**config.mk**
```make
export PLATFORM = asap7
export DESIGN_NAME = apb_slave_regfile
export DESIGN_NICKNAME = d
export VERILOG_FILES = /design/src/rtl/apb_slave_regfile.sv
export SDC_FILE = /design/constraint.sdc
export NUM_CORES = 1
export LEC_CHECK = 0
export BUFFER_PORTS_ARGS = -buffer_cell BUFx2_ASAP7_75t_R
export CORE_MARGIN = 1
export CORE_UTILIZATION = 55
export CORNER = TC
export DETAILED_ROUTE_END_ITERATION = 10
export PLACE_DENSITY = 0.79
export RECOVER_POWER = 25
export SETUP_SLACK_MARGIN = 5.0
export SYNTH_ARGS = -nofsm -noshare
export SYNTH_HDL_FRONTEND = slang
export SYNTH_SLANG_ARGS = --single-unit
```
**constraint.sdc**
```tcl
# times in ps, capacitances in fF
create_clock -name hclk -period 355 [get_ports hclk]
set_clock_uncertainty 15 [all_clocks]
set_input_delay 71 -clock hclk [delete_from_list [all_inputs] [get_ports hclk]]
set_output_delay 71 -clock hclk [all_outputs]
set_load 1 [all_outputs]
```
**src/rtl/apb_slave_regfile.sv**
```systemverilog
// apb_slave_regfile: APB completer with configurable wait states, backed by a
// 32-bit register file with a read-only ID word and a read-only transfer counter.
module apb_slave_regfile #(
    parameter int          SLV_ID      = 0,
    parameter int          NUM_REGS    = 8,
    parameter int          WAIT_CYCLES = 0,
    parameter logic [31:0] ID_VALUE    = 32'hA5B0_0001
) (
    input  logic        hclk,
    input  logic        hresetn,
    input  logic [2:0]  psel,
    input  logic        penable,
    input  logic        pwrite,
    input  logic [31:0] paddr,
    input  logic [31:0] pwdata,
    output logic [31:0] prdata,
    output logic        pready,
    output logic        pslverr
);
    localparam int AW = $clog2(NUM_REGS);

    typedef enum logic {IDLE, ACCESS} state_t;

    state_t      state_q, state_d;
    logic [11:0] cap_addr_q, cap_addr_d;
    logic        cap_write_q, cap_write_d;
    logic [31:0] cap_wdata_q, cap_wdata_d;
    logic [3:0]  wcnt_q, wcnt_d;
    logic        pready_d, pslverr_d;
    logic [31:0] prdata_d;
    logic [15:0] xfer_cnt;
    logic [31:0] regs [NUM_REGS];
    logic        commit;

    logic        sel;
    logic [11:0] src_addr;
    logic        src_write;
    logic [9:0]  src_idx;
    logic        src_err;
    logic [31:0] src_rdata;
    logic [31:0] resp_prdata;
    logic        unused;

    assign unused = ^{psel, paddr[31:12]};
    assign sel    = psel[SLV_ID];

    // In IDLE the zero-wait response must be built from the live bus, otherwise from the captured request.
    assign src_addr    = (state_q == IDLE) ? paddr[11:0] : cap_addr_q;
    assign src_write   = (state_q == IDLE) ? pwrite : cap_write_q;
    assign src_idx     = src_addr[11:2];
    assign src_err     = ({1'b0, src_idx} >= 11'(NUM_REGS)) || (src_addr[1:0] != 2'b00) ||
                         (src_write && (src_idx < 10'd2));
    assign src_rdata   = (src_idx == 10'd0) ? ID_VALUE :
                         (src_idx == 10'd1) ? {16'h0000, xfer_cnt} : regs[src_idx[AW-1:0]];
    assign resp_prdata = src_write ? prdata : (src_err ? 32'h0 : src_rdata);

    always_comb begin
        state_d     = state_q;
        cap_addr_d  = cap_addr_q;
        cap_write_d = cap_write_q;
        cap_wdata_d = cap_wdata_q;
        wcnt_d      = wcnt_q;
        pready_d    = 1'b0;
        pslverr_d   = 1'b0;
        prdata_d    = prdata;
        commit      = 1'b0;
        if (state_q == IDLE) begin
            if (sel && !penable) begin
                cap_addr_d  = paddr[11:0];
                cap_write_d = pwrite;
                cap_wdata_d = pwdata;
                wcnt_d      = 4'(WAIT_CYCLES);
                state_d     = ACCESS;
                if (WAIT_CYCLES == 0) begin
                    pready_d  = 1'b1;
                    pslverr_d = src_err;
                    prdata_d  = resp_prdata;
                end
            end
        end else if (pready) begin
            commit  = !pslverr;
            state_d = IDLE;
        end else if (sel && penable) begin
            wcnt_d = wcnt_q - 4'd1;
            if (wcnt_q == 4'd1) begin
                pready_d  = 1'b1;
                pslverr_d = src_err;
                prdata_d  = resp_prdata;
            end
        end else begin
            state_d = IDLE;
        end
    end

    always_ff @(posedge hclk or negedge hresetn) begin
        if (!hresetn) begin
            state_q     <= IDLE;
            cap_addr_q  <= '0;
            cap_write_q <= 1'b0;
            cap_wdata_q <= '0;
            wcnt_q      <= '0;
            pready      <= 1'b0;
            pslverr     <= 1'b0;
            prdata      <= '0;
            xfer_cnt    <= '0;
            for (int i = 0; i < NUM_REGS; i++) regs[i] <= '0;
        end else begin
            state_q     <= state_d;
            cap_addr_q  <= cap_addr_d;
            cap_write_q <= cap_write_d;
            cap_wdata_q <= cap_wdata_d;
            wcnt_q      <= wcnt_d;
            pready      <= pready_d;
            pslverr     <= pslverr_d;
            prdata      <= prdata_d;
            if (commit) begin
                xfer_cnt <= xfer_cnt + 16'd1;
                if (cap_write_q) regs[cap_addr_q[AW+1:2]] <= cap_wdata_q;
            end
        end
    end
endmodule
```
==> results_tabular.tex, run 1 <==
\begin{tabular}{lr}
\hline
Metric & Value \\
\hline
\multicolumn{2}{l}{\textbf{Run status}} \\
Outcome & finished with violations \\
Violated checks & setup timing \\
\multicolumn{2}{l}{\textbf{STA}} \\
Number of setup violations in the final report & 22 \\
Final critical-path share of the clock period & 104\% \\
Final number of hold-violating endpoints & 0 \\
Slew HR & around 8.7\% \\
Minimum clock period & 371 ps \\
Final count of pins violating max slew & 0 \\
Tightest Pin Transition & between 200 and 300 ps \\
Worst setup margin & -15.6 ps \\
Highest Clock Rate & around 2.7 GHz \\
Unrepaired setup endpoints after global routing & true \\
\multicolumn{2}{l}{\textbf{GRT}} \\
Global route overflow & 0 \\
Number of global-route vias before repair & 15253 \\
Pin count of the biggest net entering global routing & 84 \\
Wire length of the first global-routing pass & between 8000 and 9000 µm \\
All-layer global routing usage & 12.9\% \\
\multicolumn{2}{l}{\textbf{Cells and area}} \\
Share of post-route cells with drive strength above 1 & 33.9\% \\
Final cell utilization of the core & between 60 and 70\% \\
Number of fill cells in the layout & around 2100 \\
Ant diodes & 0 \\
Synth-to-Final Area Change & 20.4\% \\
Final nets & roughly 2100 \\
Commonest cells after routing, fill and taps aside & DFFASRHQNx1, TIEHIx1, AND2x2, AOI21x1, BUFx2 \\
\multicolumn{2}{l}{\textbf{Placed design}} \\
Global placement routability congestion & approximately 0.57 \\
I/O Buffers & 82 \\
Sum of net half-perimeters after detailed placement & $\sim$3500 µm \\
\multicolumn{2}{l}{\textbf{Synthesis}} \\
Proportion of netlist area held by the largest area contributor & about half \\
Most common flop cell mapped by yosys & DFFASRHQNx1 \\
Post-synth top area cell & DFFASRHQNx1 \\
Post-Syn Instances & roughly 1500 \\
Largest cells by area after synthesis & DFFASRHQNx1, AOI21x1, AND2x2 \\
Share of synthesized flip-flops with an asynchronous set or reset & 100\% \\
Sequential fraction of the synthesis area & 50.6\% \\
Netlist area before placement & 231 µm² \\
Number of synthesized register bits & approximately 300 \\
Synth unique cells & 26 \\
Average size of a mapped cell & about 0.15 µm² \\
Count of yosys warnings during synthesis & 1 \\
\multicolumn{2}{l}{\textbf{Pwr}} \\
Leak pwr & between 200 and 250 nW \\
Clock network power share & between 30\% and 40\% \\
Ratio of total power to cell area & roughly 9500 nW/µm² \\
Total design power & $\sim$0.0026 W \\
Switching Power & 0.000852 W \\
Internal power & between 0.0015 and 0.002 W \\
Switching share of power & 32.4\% \\
Part of the power in registers & between 40\% and 50\% \\
Comb pwr share & between 20\% and 30\% \\
Worst vdd ir & roughly 3300 µV \\
\multicolumn{2}{l}{\textbf{Worst setup path}} \\
Highest net fanout along the worst path & 4 \\
Largest incremental delay on the critical path & 61 ps \\
Slowest cell on crit path & DFFASRHQNx1 \\
Kind of cell adding the most delay to the critical path & simple AND/OR/NAND/NOR gates \\
CP Class & reg2reg \\
CP most frequent cell & OR5x1 \\
Critical path, cell by cell & OR3x1 -> OR5x1 -> OR3x1 -> OR5x1 -> OR5x1 -> XOR2x2 \\
Crit end category & flop \\
Type of element launching the critical path & flop \\
Crit path buf inv count & 0 \\
Reg2Reg Launch Point & xfer\_cnt[2] \\
Reg-to-reg setup timing slack & -16 ps \\
Worst Path Arrival & $\sim$440 ps \\
Critical register-to-register path endpoint & xfer\_cnt[15] \\
Number of cells on the worst reg-to-reg path & 6 \\
Critical path data required time & about 420 ps \\
\multicolumn{2}{l}{\textbf{CTS}} \\
CTS Root Buffer Type & BUFx4 \\
Max Root-Sink Buffers & 3 \\
CTS tree & done \\
Clock H-tree levels & 2 \\
Clock tree sinks & 308 \\
Clock input transition at the sequential cells of the worst setup and hold paths & 16 ps \\
Clock insertion delay at the later pin of the skew report & between 100 and 150 ps \\
CTS buffer count & 39 \\
\multicolumn{2}{l}{\textbf{Die}} \\
Die area & slightly above 500 µm² \\
Core area & between 400 and 500 µm² \\
Die outline width & between 20 and 25 µm \\
Number of standard-cell rows in the floorplan & 75 \\
Io pins & 105 \\
Die boundary height & between 20 and 25 µm \\
Initial standard-cell utilization of the core & 55.7\% \\
\multicolumn{2}{l}{\textbf{Drt}} \\
Routed Antenna Nets & 0 \\
Average routed wire per standard cell & 2.51 µm \\
Total M4 wirelength after detailed routing & roughly 800 µm \\
Residual DRC & 0 \\
M3 routed wirelength & between 2000 and 3000 µm \\
DR pass1 iterations & 4 \\
Top layer used by detailed routing & M5 \\
M2 wire length & between 1500 and 2000 µm \\
Drt via density & between 7 and 8 \\
Final Routed Wirelength & 5520 µm \\
Count of routing violations after the opening detailed-route iteration & around 370 \\
Vias post-DR & 16769 \\
\multicolumn{2}{l}{\textbf{Hold path}} \\
Hold path cells & 4 \\
Worst min-delay path category & in2reg \\
Hold EP & cap\_wdata\_q[31] \\
Launch point of the worst hold path & pwdata[31] \\
\multicolumn{2}{l}{\textbf{Flow run}} \\
Count of max-cap constraint violations & 0 \\
\hline
\end{tabular}
-- tightest hold or removal path: cells and delay by family --
kind,cells,cell delay [ps]
AOI/OAI and AO/OA,1,19
buffers and inverters,3,49
-- per-stage QoR --
stage / setup TNS (ps) / setup WS [ps] / hold slack [ps] / instance area (µm²) / instances
6_report: -244 / -15.6 / 6.89 / 278 / 2199
5_1_grt: -366 / -20.1 / 0.179 / 278 / 2199
4_1_cts: -30.4 / -16.8 / 2.85 / 273 / 2168
3_5_place_dp: -722 / -29.0 / 42.0 / 257 / 2013
3_3_place_gp: -653 / -27.1 / 41.3 / 257 / 2013
2_1_floorplan: -104 / -41.1 / 34.8 / 245 / 1803
-- power groups by stage --
stage	sequential, W	clock, W	combinational (W)
2_1_floorplan	0.00116	0	0.000481
3_3_place_gp	0.00119	0	0.000586
3_5_place_dp	0.00119	0	0.000596
4_1_cts	0.00118	0.000806	0.000615
5_1_grt	0.00119	0.000842	0.000678
6_report	0.00118	0.000805	0.000648
-- synth_stat cells, types with 11 or more instances --
cell,instances
DFFASRHQNx1,308
AND2x2,221
AOI21x1,213
AO21x1,137
BUFx2,130
AND3x1,116
OR3x1,78
OA21x2,49
NOR2x1,47
INVx1,44
AOI211x1,30
OAI21x1,20
NAND3x1,16
NAND2x1,15
OA211x2,15
OR4x1,13
XOR2x2,11
-- how the worst max path moves through the flow --
| stage | from | endpoint | slack (ps) | cells after the start |
|---|---|---|---|---|
| 6_report | xfer_cnt[2] | xfer_cnt[15] | -16 | 6 |
| 5_1_grt | xfer_cnt[2] | xfer_cnt[15] | -20 | 6 |
| 4_1_cts | xfer_cnt[0] | xfer_cnt[15] | -17 | 6 |
| 3_5_place_dp | paddr[10] | prdata[15] | -29 | 8 |
| 3_3_place_gp | paddr[10] | prdata[11] | -27 | 8 |
| 2_1_floorplan | xfer_cnt[0] | xfer_cnt[15] | -41 | 6 |
-- layout make-up --
cell class	count	area [µm²]	share of cell area, %
Tie cell	308	13.5	4.85
Multi-Input combinational cell	1013	103	37.1
Clock inverter	4	0.335	0.121
Timing Repair Buffer	314	29.6	10.6
Inverter	44	1.98	0.713
Tap cell	150	4.37	1.57
Sequential cell	308	117	42.0
Clock buffer	58	8.38	3.02
-- cell families after synthesis --
group | share of synthesized area, %
compound gates | 23.3
flops | 50.6
xor+xnor | 0.903
buf+inv | 4.94
simple gates | 20.3
other cells | 0.0189
-- state kept, by name, indices dropped and copies added, names as in the netlist, 4 cells and up --
signal and cells:
regs 208, cap_wdata_q 32, prdata 32, xfer_cnt 16, cap_addr_q 12, wcnt_q 4
-- per-layer routing --
layer,GRT usage (%),up-vias
M1,-,5895
M2,30.3,9372
M3,27.8,1363
M4,3.14,139
M5,2.00,0
M6,0,0
M7,0,-
-- repair_timing --
item	in CTS	in global routing
endpoints found under the setup margin	27	33
setup buffers	0	17
gates cloned	0	9
hold endpoints to repair	122	5
hold buffers	93	5
resized for setup	1	73
pin swaps	5	33
Power figures use the tool's default switching activity.
==> run 2, diff against run 1 <==
Settings changed: PLACE_DENSITY 0.79 to 0.78.
==> results_tabular.tex, run 2 (synthesized netlist as in run 1, its figures left out) <==
\begin{tabular}{lr}
\hline
Metric & Value \\
\hline
\multicolumn{2}{l}{\textbf{Run status}} \\
Outcome & finished with violations (unchanged) \\
Violated checks & setup timing (unchanged) \\
\multicolumn{2}{l}{\textbf{Flow run}} \\
Count of max-cap constraint violations & 0 (unchanged) \\
\multicolumn{2}{l}{\textbf{Die}} \\
Die outline width & 22.5 µm (unchanged) \\
Die area & 506 µm² (unchanged) \\
Initial standard-cell utilization of the core & 55.7\% (unchanged) \\
Io pins & 105 (unchanged) \\
Core area & 414 µm² (unchanged) \\
Number of standard-cell rows in the floorplan & 75 (unchanged) \\
Die boundary height & 22.5 µm (unchanged) \\
\multicolumn{2}{l}{\textbf{Cells and area}} \\
Final nets & 2107 (was 2099) \\
Top Registers & regs x208, cap\_wdata\_q x32, prdata x32 (unchanged) \\
Number of flip-flops under the largest register name & 208 (unchanged) \\
Commonest cells after routing, fill and taps aside & DFFASRHQNx1, TIEHIx1, AND2x2, AOI21x1, BUFx2 (unchanged) \\
Number of fill cells in the layout & 2135 (was 2057) \\
Share of post-route cells with drive strength above 1 & 34.1\% (was 33.9\%) \\
Synth-to-Final Area Change & 21.7\% (was 20.4\%) \\
Ant diodes & 0 (unchanged) \\
Most flops, register & regs (unchanged) \\
\multicolumn{2}{l}{\textbf{GRT}} \\
Number of global-route vias before repair & 15362 (was 15253) \\
Global route overflow & 0 (unchanged) \\
Global-route track usage on M4 & 3.22\% (was 3.14\%) \\
Wire length of the first global-routing pass & 8230 µm (was 8360 µm) \\
Global-route track usage on M3 & 26.3\% (was 27.8\%) \\
All-layer global routing usage & 12.6\% (was 12.9\%) \\
Global-route M2 utilization & 30.3\% (about the same) \\
Most utilized layer in the global route result & M2 (unchanged) \\
Pin count of the biggest net entering global routing & 84 (unchanged) \\
\multicolumn{2}{l}{\textbf{STA}} \\
Final count of pins violating max slew & 0 (unchanged) \\
Minimum clock period & 379 ps (was 371 ps) \\
Highest Clock Rate & 2.64 GHz (was 2.70 GHz) \\
Tightest Pin Transition & 284 ps (was 292 ps) \\
Unrepaired setup endpoints after global routing & true (unchanged) \\
Number of setup violations in the final report & 34 (was 22) \\
Setup TNS & -355 ps (was -244 ps) \\
Worst setup margin & -23.7 ps (was -15.6 ps) \\
Final-layout worst hold slack & 9.37 ps (was 6.89 ps) \\
Final number of hold-violating endpoints & 0 (unchanged) \\
Final critical-path share of the clock period & 107\% (was 104\%) \\
Slew HR & 11.3\% (was 8.69\%) \\
\multicolumn{2}{l}{\textbf{Drt}} \\
Drt via density & 7.64 (was 7.63) \\
Routed Antenna Nets & 0 (unchanged) \\
Count of routing violations after the opening detailed-route iteration & 418 (was 367) \\
Final Routed Wirelength & 5460 µm (was 5520 µm) \\
Residual DRC & 0 (unchanged) \\
DR pass1 iterations & 4 (unchanged) \\
Vias post-DR & 16891 (was 16769) \\
Average routed wire per standard cell & 2.47 µm (was 2.51 µm) \\
\multicolumn{2}{l}{\textbf{Pwr}} \\
Leak pwr & 224 nW (was 217 nW) \\
Worst vdd ir & 3850 µV (was 3320 µV) \\
Total design power & 0.00273 W (was 0.00263 W) \\
Ratio of total power to cell area & 9720 nW/µm² (was 9470 nW/µm²) \\
\multicolumn{2}{l}{\textbf{Placed design}} \\
Setup slack after placement & -37.1 ps (was -29.0 ps) \\
Sum of net half-perimeters after detailed placement & 3370 µm (was 3500 µm) \\
Global placement routability congestion & 0.562 (was 0.573) \\
I/O Buffers & 82 (unchanged) \\
\multicolumn{2}{l}{\textbf{Worst setup path}} \\
Slowest cell on crit path & OR5x1 (was DFFASRHQNx1) \\
Type of element launching the critical path & flop (unchanged) \\
CP Class & reg2reg (unchanged) \\
Worst Path Arrival & 442 ps (was 436 ps) \\
Critical path data required time & 418 ps (was 420 ps) \\
Kind of cell adding the most delay to the critical path & simple AND/OR/NAND/NOR gates (unchanged) \\
Largest incremental delay on the critical path & 62 ps (was 61 ps) \\
Crit end category & flop (unchanged) \\
Crit path buf inv count & 0 (unchanged) \\
Critical path, cell by cell & OR3x1 -> OR5x2 -> OR3x1 -> OR5x1 -> OR5x1 -> XOR2x2 (was OR3x1 -> OR5x1 -> OR3x1 -> OR5x1 -> OR5x1 -> XOR2x2) \\
Highest net fanout along the worst path & 4 (unchanged) \\
\multicolumn{2}{l}{\textbf{CTS}} \\
Max Root-Sink Buffers & 3 (unchanged) \\
Clock H-tree levels & 2 (unchanged) \\
CTS buffer count & 38 (was 39) \\
Clock insertion delay at the later pin of the skew report & 101 ps (was 103 ps) \\
Clock input transition at the sequential cells of the worst setup and hold paths & 16 ps (about the same) \\
Clock tree sinks & 308 (unchanged) \\
CTS tree & done (unchanged) \\
CTS Root Buffer Type & BUFx4 (unchanged) \\
\multicolumn{2}{l}{\textbf{Hold path}} \\
Worst min-delay path category & in2reg (unchanged) \\
\hline
\end{tabular}
[run 2: routing by layer]
| layer | up-vias | wire (µm) | share of wire, % |
|---|---|---|---|
| M7 | - | 0 | 0 |
| M6 | 0 | 0 | 0 |
| M5 | 0 | 110 | 2.0 |
| M4 | 129 | 840 | 15 |
| M3 | 1367 | 2780 | 51 |
| M2 | 9480 | 1730 | 32 |
| M1 | 5915 | - | - |
[run 2: worst min-delay path, stage by stage]
cell and delay [ps]:
BUFx2 15, BUFx2 17, BUFx2 17, AO21x1 19
[run 2: worst paths after layout]
| kind | startpoint | to | slack, ps | cells after the start |
|---|---|---|---|---|
| setup / recovery | xfer_cnt[2] | xfer_cnt[15] | -24 | 6 |
| hold / removal | pwdata[2] | cap_wdata_q[2] | 9 | 4 |
| setup reg to reg | xfer_cnt[2] | xfer_cnt[15] | -24 | 6 |
| hold reg to reg | regs[181] | regs[181] | 42 | 1 |
| max in group asynchronous | hresetn | cap_wdata_q[19] | 173 | 4 |
| min in group asynchronous | hresetn | regs[179] | 48 | 4 |
[run 2: through the flow]
step | instance area (µm²) | std cells | utilization [%]
2_1_floorplan | 245 | 1803 | -
3_3_place_gp | 257 | 2007 | 62.0
3_5_place_dp | 257 | 2007 | 62.0
4_1_cts | 275 | 2168 | 66.3
5_1_grt | 281 | 2210 | 67.8
6_report | 281 | 2210 | 67.8
[run 2: layout make-up]
type                       instances  area [µm²]  share of cell area, %
clock buffer                      63        9.94                   3.54
clock inverter                     1      0.0729                 0.0259
inverter                          44        2.00                  0.711
multi-input combinational       1014         103                   36.8
sequential                       308         117                   41.5
tap                              150        4.37                   1.56
tie                              308        13.5                   4.79
timing repair buffer             322        31.0                   11.0
[run 2: what timing repair did]
item / in CTS / in global routing
hold buffers: 92 / 1
hold endpoints to repair: 105 / 14
endpoints found under the setup margin: 39 / 61
gates cloned: 2 / 14
pin swaps: 4 / 19
setup buffers: 3 / 27
[run 2: power breakdown]
part	internal, W	switching (W)	total, W
logic	0.000348	0.000305	0.000653
registers	0.000996	0.000184	0.00118
clock network	0.000530	0.000368	0.000898
total	0.00187	0.000857	0.00273
==> run 3, diff against run 2 <==
Settings changed: SKIP_LAST_GASP set to 1.
==> results_tabular.tex, run 3 (synthesized netlist as in run 1, its figures left out) <==
\begin{tabular}{lr}
\hline
Metric & Value \\
\hline
\multicolumn{2}{l}{\textbf{CTS}} \\
CTS Root Buffer Type & BUFx4 (unchanged) \\
Clock insertion delay at the later pin of the skew report & 102 ps (was 101 ps) \\
Clock H-tree levels & 2 (unchanged) \\
CTS tree & done (unchanged) \\
Clock tree sinks & 308 (unchanged) \\
Clock input transition at the sequential cells of the worst setup and hold paths & 16 ps (about the same) \\
Max Root-Sink Buffers & 3 (unchanged) \\
CTS buffer count & 38 (unchanged) \\
\multicolumn{2}{l}{\textbf{Worst setup path}} \\
Start point of the critical path & xfer\_cnt[2] (unchanged) \\
Logic depth of the worst path, buffers included & 6 (unchanged) \\
Crit path buf inv count & 0 (unchanged) \\
CP Class & reg2reg (unchanged) \\
Number of cells on the worst reg-to-reg path & 6 (unchanged) \\
Worst setup path endpoint & xfer\_cnt[15] (unchanged) \\
Type of element launching the critical path & flop (unchanged) \\
Crit end category & flop (unchanged) \\
Kind of cell adding the most delay to the critical path & simple AND/OR/NAND/NOR gates (unchanged) \\
Slowest cell on crit path & DFFASRHQNx1 (was OR5x1) \\
Critical path, cell by cell & OR3x1 -> OR5x2 -> OR3x1 -> OR5x1 -> OR5x1 -> XOR2x2 (unchanged) \\
Worst Path Arrival & 441 ps (was 442 ps) \\
Largest incremental delay on the critical path & 62 ps (about the same) \\
Critical register-to-register path endpoint & xfer\_cnt[15] (unchanged) \\
Highest net fanout along the worst path & 4 (unchanged) \\
Reg-to-reg setup timing slack & -23 ps (was -24 ps) \\
Reg2Reg Launch Point & xfer\_cnt[2] (unchanged) \\
Critical path data required time & 419 ps (was 418 ps) \\
\multicolumn{2}{l}{\textbf{Cells and area}} \\
Top Registers & regs x208, cap\_wdata\_q x32, prdata x32 (unchanged) \\
Number of flip-flops under the largest register name & 208 (unchanged) \\
Commonest cells after routing, fill and taps aside & DFFASRHQNx1, TIEHIx1, AND2x2, AOI21x1, BUFx2 (unchanged) \\
Number of fill cells in the layout & 2117 (was 2135) \\
Share of post-route cells with drive strength above 1 & 34.5\% (was 34.1\%) \\
Final cell utilization of the core & 68.3\% (was 67.8\%) \\
Most flops, register & regs (unchanged) \\
Ant diodes & 0 (unchanged) \\
Final Instance Count excl. Fillers & 2218 (was 2210) \\
Summed area of non-filler cells in the final layout & 283 µm² (was 281 µm²) \\
Final nets & 2115 (was 2107) \\
Synth-to-Final Area Change & 22.5\% (was 21.7\%) \\
\multicolumn{2}{l}{\textbf{Die}} \\
Die area & 506 µm² (unchanged) \\
Core area & 414 µm² (unchanged) \\
Number of standard-cell rows in the floorplan & 75 (unchanged) \\
Initial standard-cell utilization of the core & 55.7\% (unchanged) \\
Die outline width & 22.5 µm (unchanged) \\
Die boundary height & 22.5 µm (unchanged) \\
Io pins & 105 (unchanged) \\
\multicolumn{2}{l}{\textbf{STA}} \\
Final number of hold-violating endpoints & 0 (unchanged) \\
Final count of pins violating max slew & 0 (unchanged) \\
Worst setup margin & -22.8 ps (was -23.7 ps) \\
Slew HR & 10.9\% (was 11.3\%) \\
Setup TNS & -74.5 ps (was -355 ps) \\
Final critical-path share of the clock period & 106\% (was 107\%) \\
Highest Clock Rate & 2.65 GHz (was 2.64 GHz) \\
Minimum clock period & 378 ps (was 379 ps) \\
Number of setup violations in the final report & 12 (was 34) \\
Tightest Pin Transition & 285 ps (was 284 ps) \\
Unrepaired setup endpoints after global routing & true (unchanged) \\
\multicolumn{2}{l}{\textbf{Run status}} \\
Violated checks & setup timing (unchanged) \\
Outcome & finished with violations (unchanged) \\
\multicolumn{2}{l}{\textbf{Placed design}} \\
Cell Area, Placed & 257 µm² (unchanged) \\
Sum of net half-perimeters after detailed placement & 3370 µm (unchanged) \\
Cells after DPL & 2007 (unchanged) \\
I/O Buffers & 82 (unchanged) \\
Global placement routability congestion & 0.562 (unchanged) \\
\multicolumn{2}{l}{\textbf{GRT}} \\
All-layer global routing usage & 12.6\% (about the same) \\
Global route overflow & 0 (unchanged) \\
Number of global-route vias before repair & 15364 (was 15362) \\
Wire length of the first global-routing pass & 8230 µm (about the same) \\
Pin count of the biggest net entering global routing & 84 (unchanged) \\
\multicolumn{2}{l}{\textbf{Drt}} \\
Drt via density & 7.65 (was 7.64) \\
Average routed wire per standard cell & 2.48 µm (was 2.47 µm) \\
Count of routing violations after the opening detailed-route iteration & 393 (was 418) \\
DR pass1 iterations & 4 (unchanged) \\
Final Routed Wirelength & 5500 µm (was 5460 µm) \\
Vias post-DR & 16971 (was 16891) \\
Routed Antenna Nets & 0 (unchanged) \\
Residual DRC & 0 (unchanged) \\
\multicolumn{2}{l}{\textbf{Flow run}} \\
Count of max-cap constraint violations & 0 (unchanged) \\
\multicolumn{2}{l}{\textbf{Hold path}} \\
Worst min-delay path category & in2reg (unchanged) \\
\multicolumn{2}{l}{\textbf{Pwr}} \\
Worst vdd ir & 3840 µV (was 3850 µV) \\
Leak pwr & 229 nW (was 224 nW) \\
Total design power & 0.00274 W (was 0.00273 W) \\
Ratio of total power to cell area & 9700 nW/µm² (was 9720 nW/µm²) \\
\hline
\end{tabular}
run 3: cell types whose count changed in the layout (fill, tap and decap cells not counted), sizes merged:
cell	change
BUF	+7
AND2	+1
run 3: worst min-delay path by stage:
stage | startpoint | end | slack, ps | cells past startpoint
finish | pwdata[2] | cap_wdata_q[2] | 9 | 4
global route | pwdata[28] | cap_wdata_q[28] | 2 | 4
floorplan | hresetn | cap_addr_q[0] | 35 | 0
detailed placement | regs[164] | regs[164] | 42 | 1
global placement | regs[106] | regs[106] | 42 | 1
CTS | paddr[2] | cap_addr_q[2] | 0.9 | 3
run 3: worst reg2reg max path: cells and delay by family, from the launching register on:
kind | cells | stage delay, ps
xor+xnor | 1 | 34
flops | 1 | 62
simple gates | 5 | 244
run 3: layer usage:
layer,up-vias,wire [µm],GRT usage [%]
M7,-,0,0
M6,0,0,0
M5,0,106,2.15
M4,130,868,3.22
M3,1410,2800,26.3
M2,9499,1730,30.3
M1,5932,-,-
run 3: power breakdown:
group | total (W) | leakage [nW] | switching, W | internal (W)
Clock | 0.000900 | 13.5 | 0.000370 | 0.000530
Combinational | 0.000665 | 168 | 0.000308 | 0.000357
Sequential | 0.00118 | 46.8 | 0.000184 | 0.000996
Total | 0.00274 | 229 | 0.000861 | 0.00188
run 3: repair_timing:
item                                    in CTS  in global routing
setup buffers                                3                 31
gates cloned                                 2                 18
endpoints found under the setup margin      39                 58
hold buffers                                92                  1
hold endpoints to repair                   105                 14
pin swaps                                    3                 28
run 3: layout make-up:
class	count	area, µm²	share of cell area (%)
inverters	44	2.03	0.716
clock buffers	63	9.94	3.51
repair buffers	329	32.8	11.6
clock inverters	1	0.0729	0.0258
multi-input cells	1015	104	36.6
tie cells	308	13.5	4.76
well taps	150	4.37	1.55
flip-flops and latches	308	117	41.3
run 3: stage by stage:
step / hold slack [ps] / setup slack, ps
3_5_place_dp: 42.1 / -37.1
3_3_place_gp: 41.6 / -34.3
6_report: 8.75 / -22.8
4_1_cts: 0.901 / -25.5
5_1_grt: 1.51 / -28.7
2_1_floorplan: 34.8 / -41.1
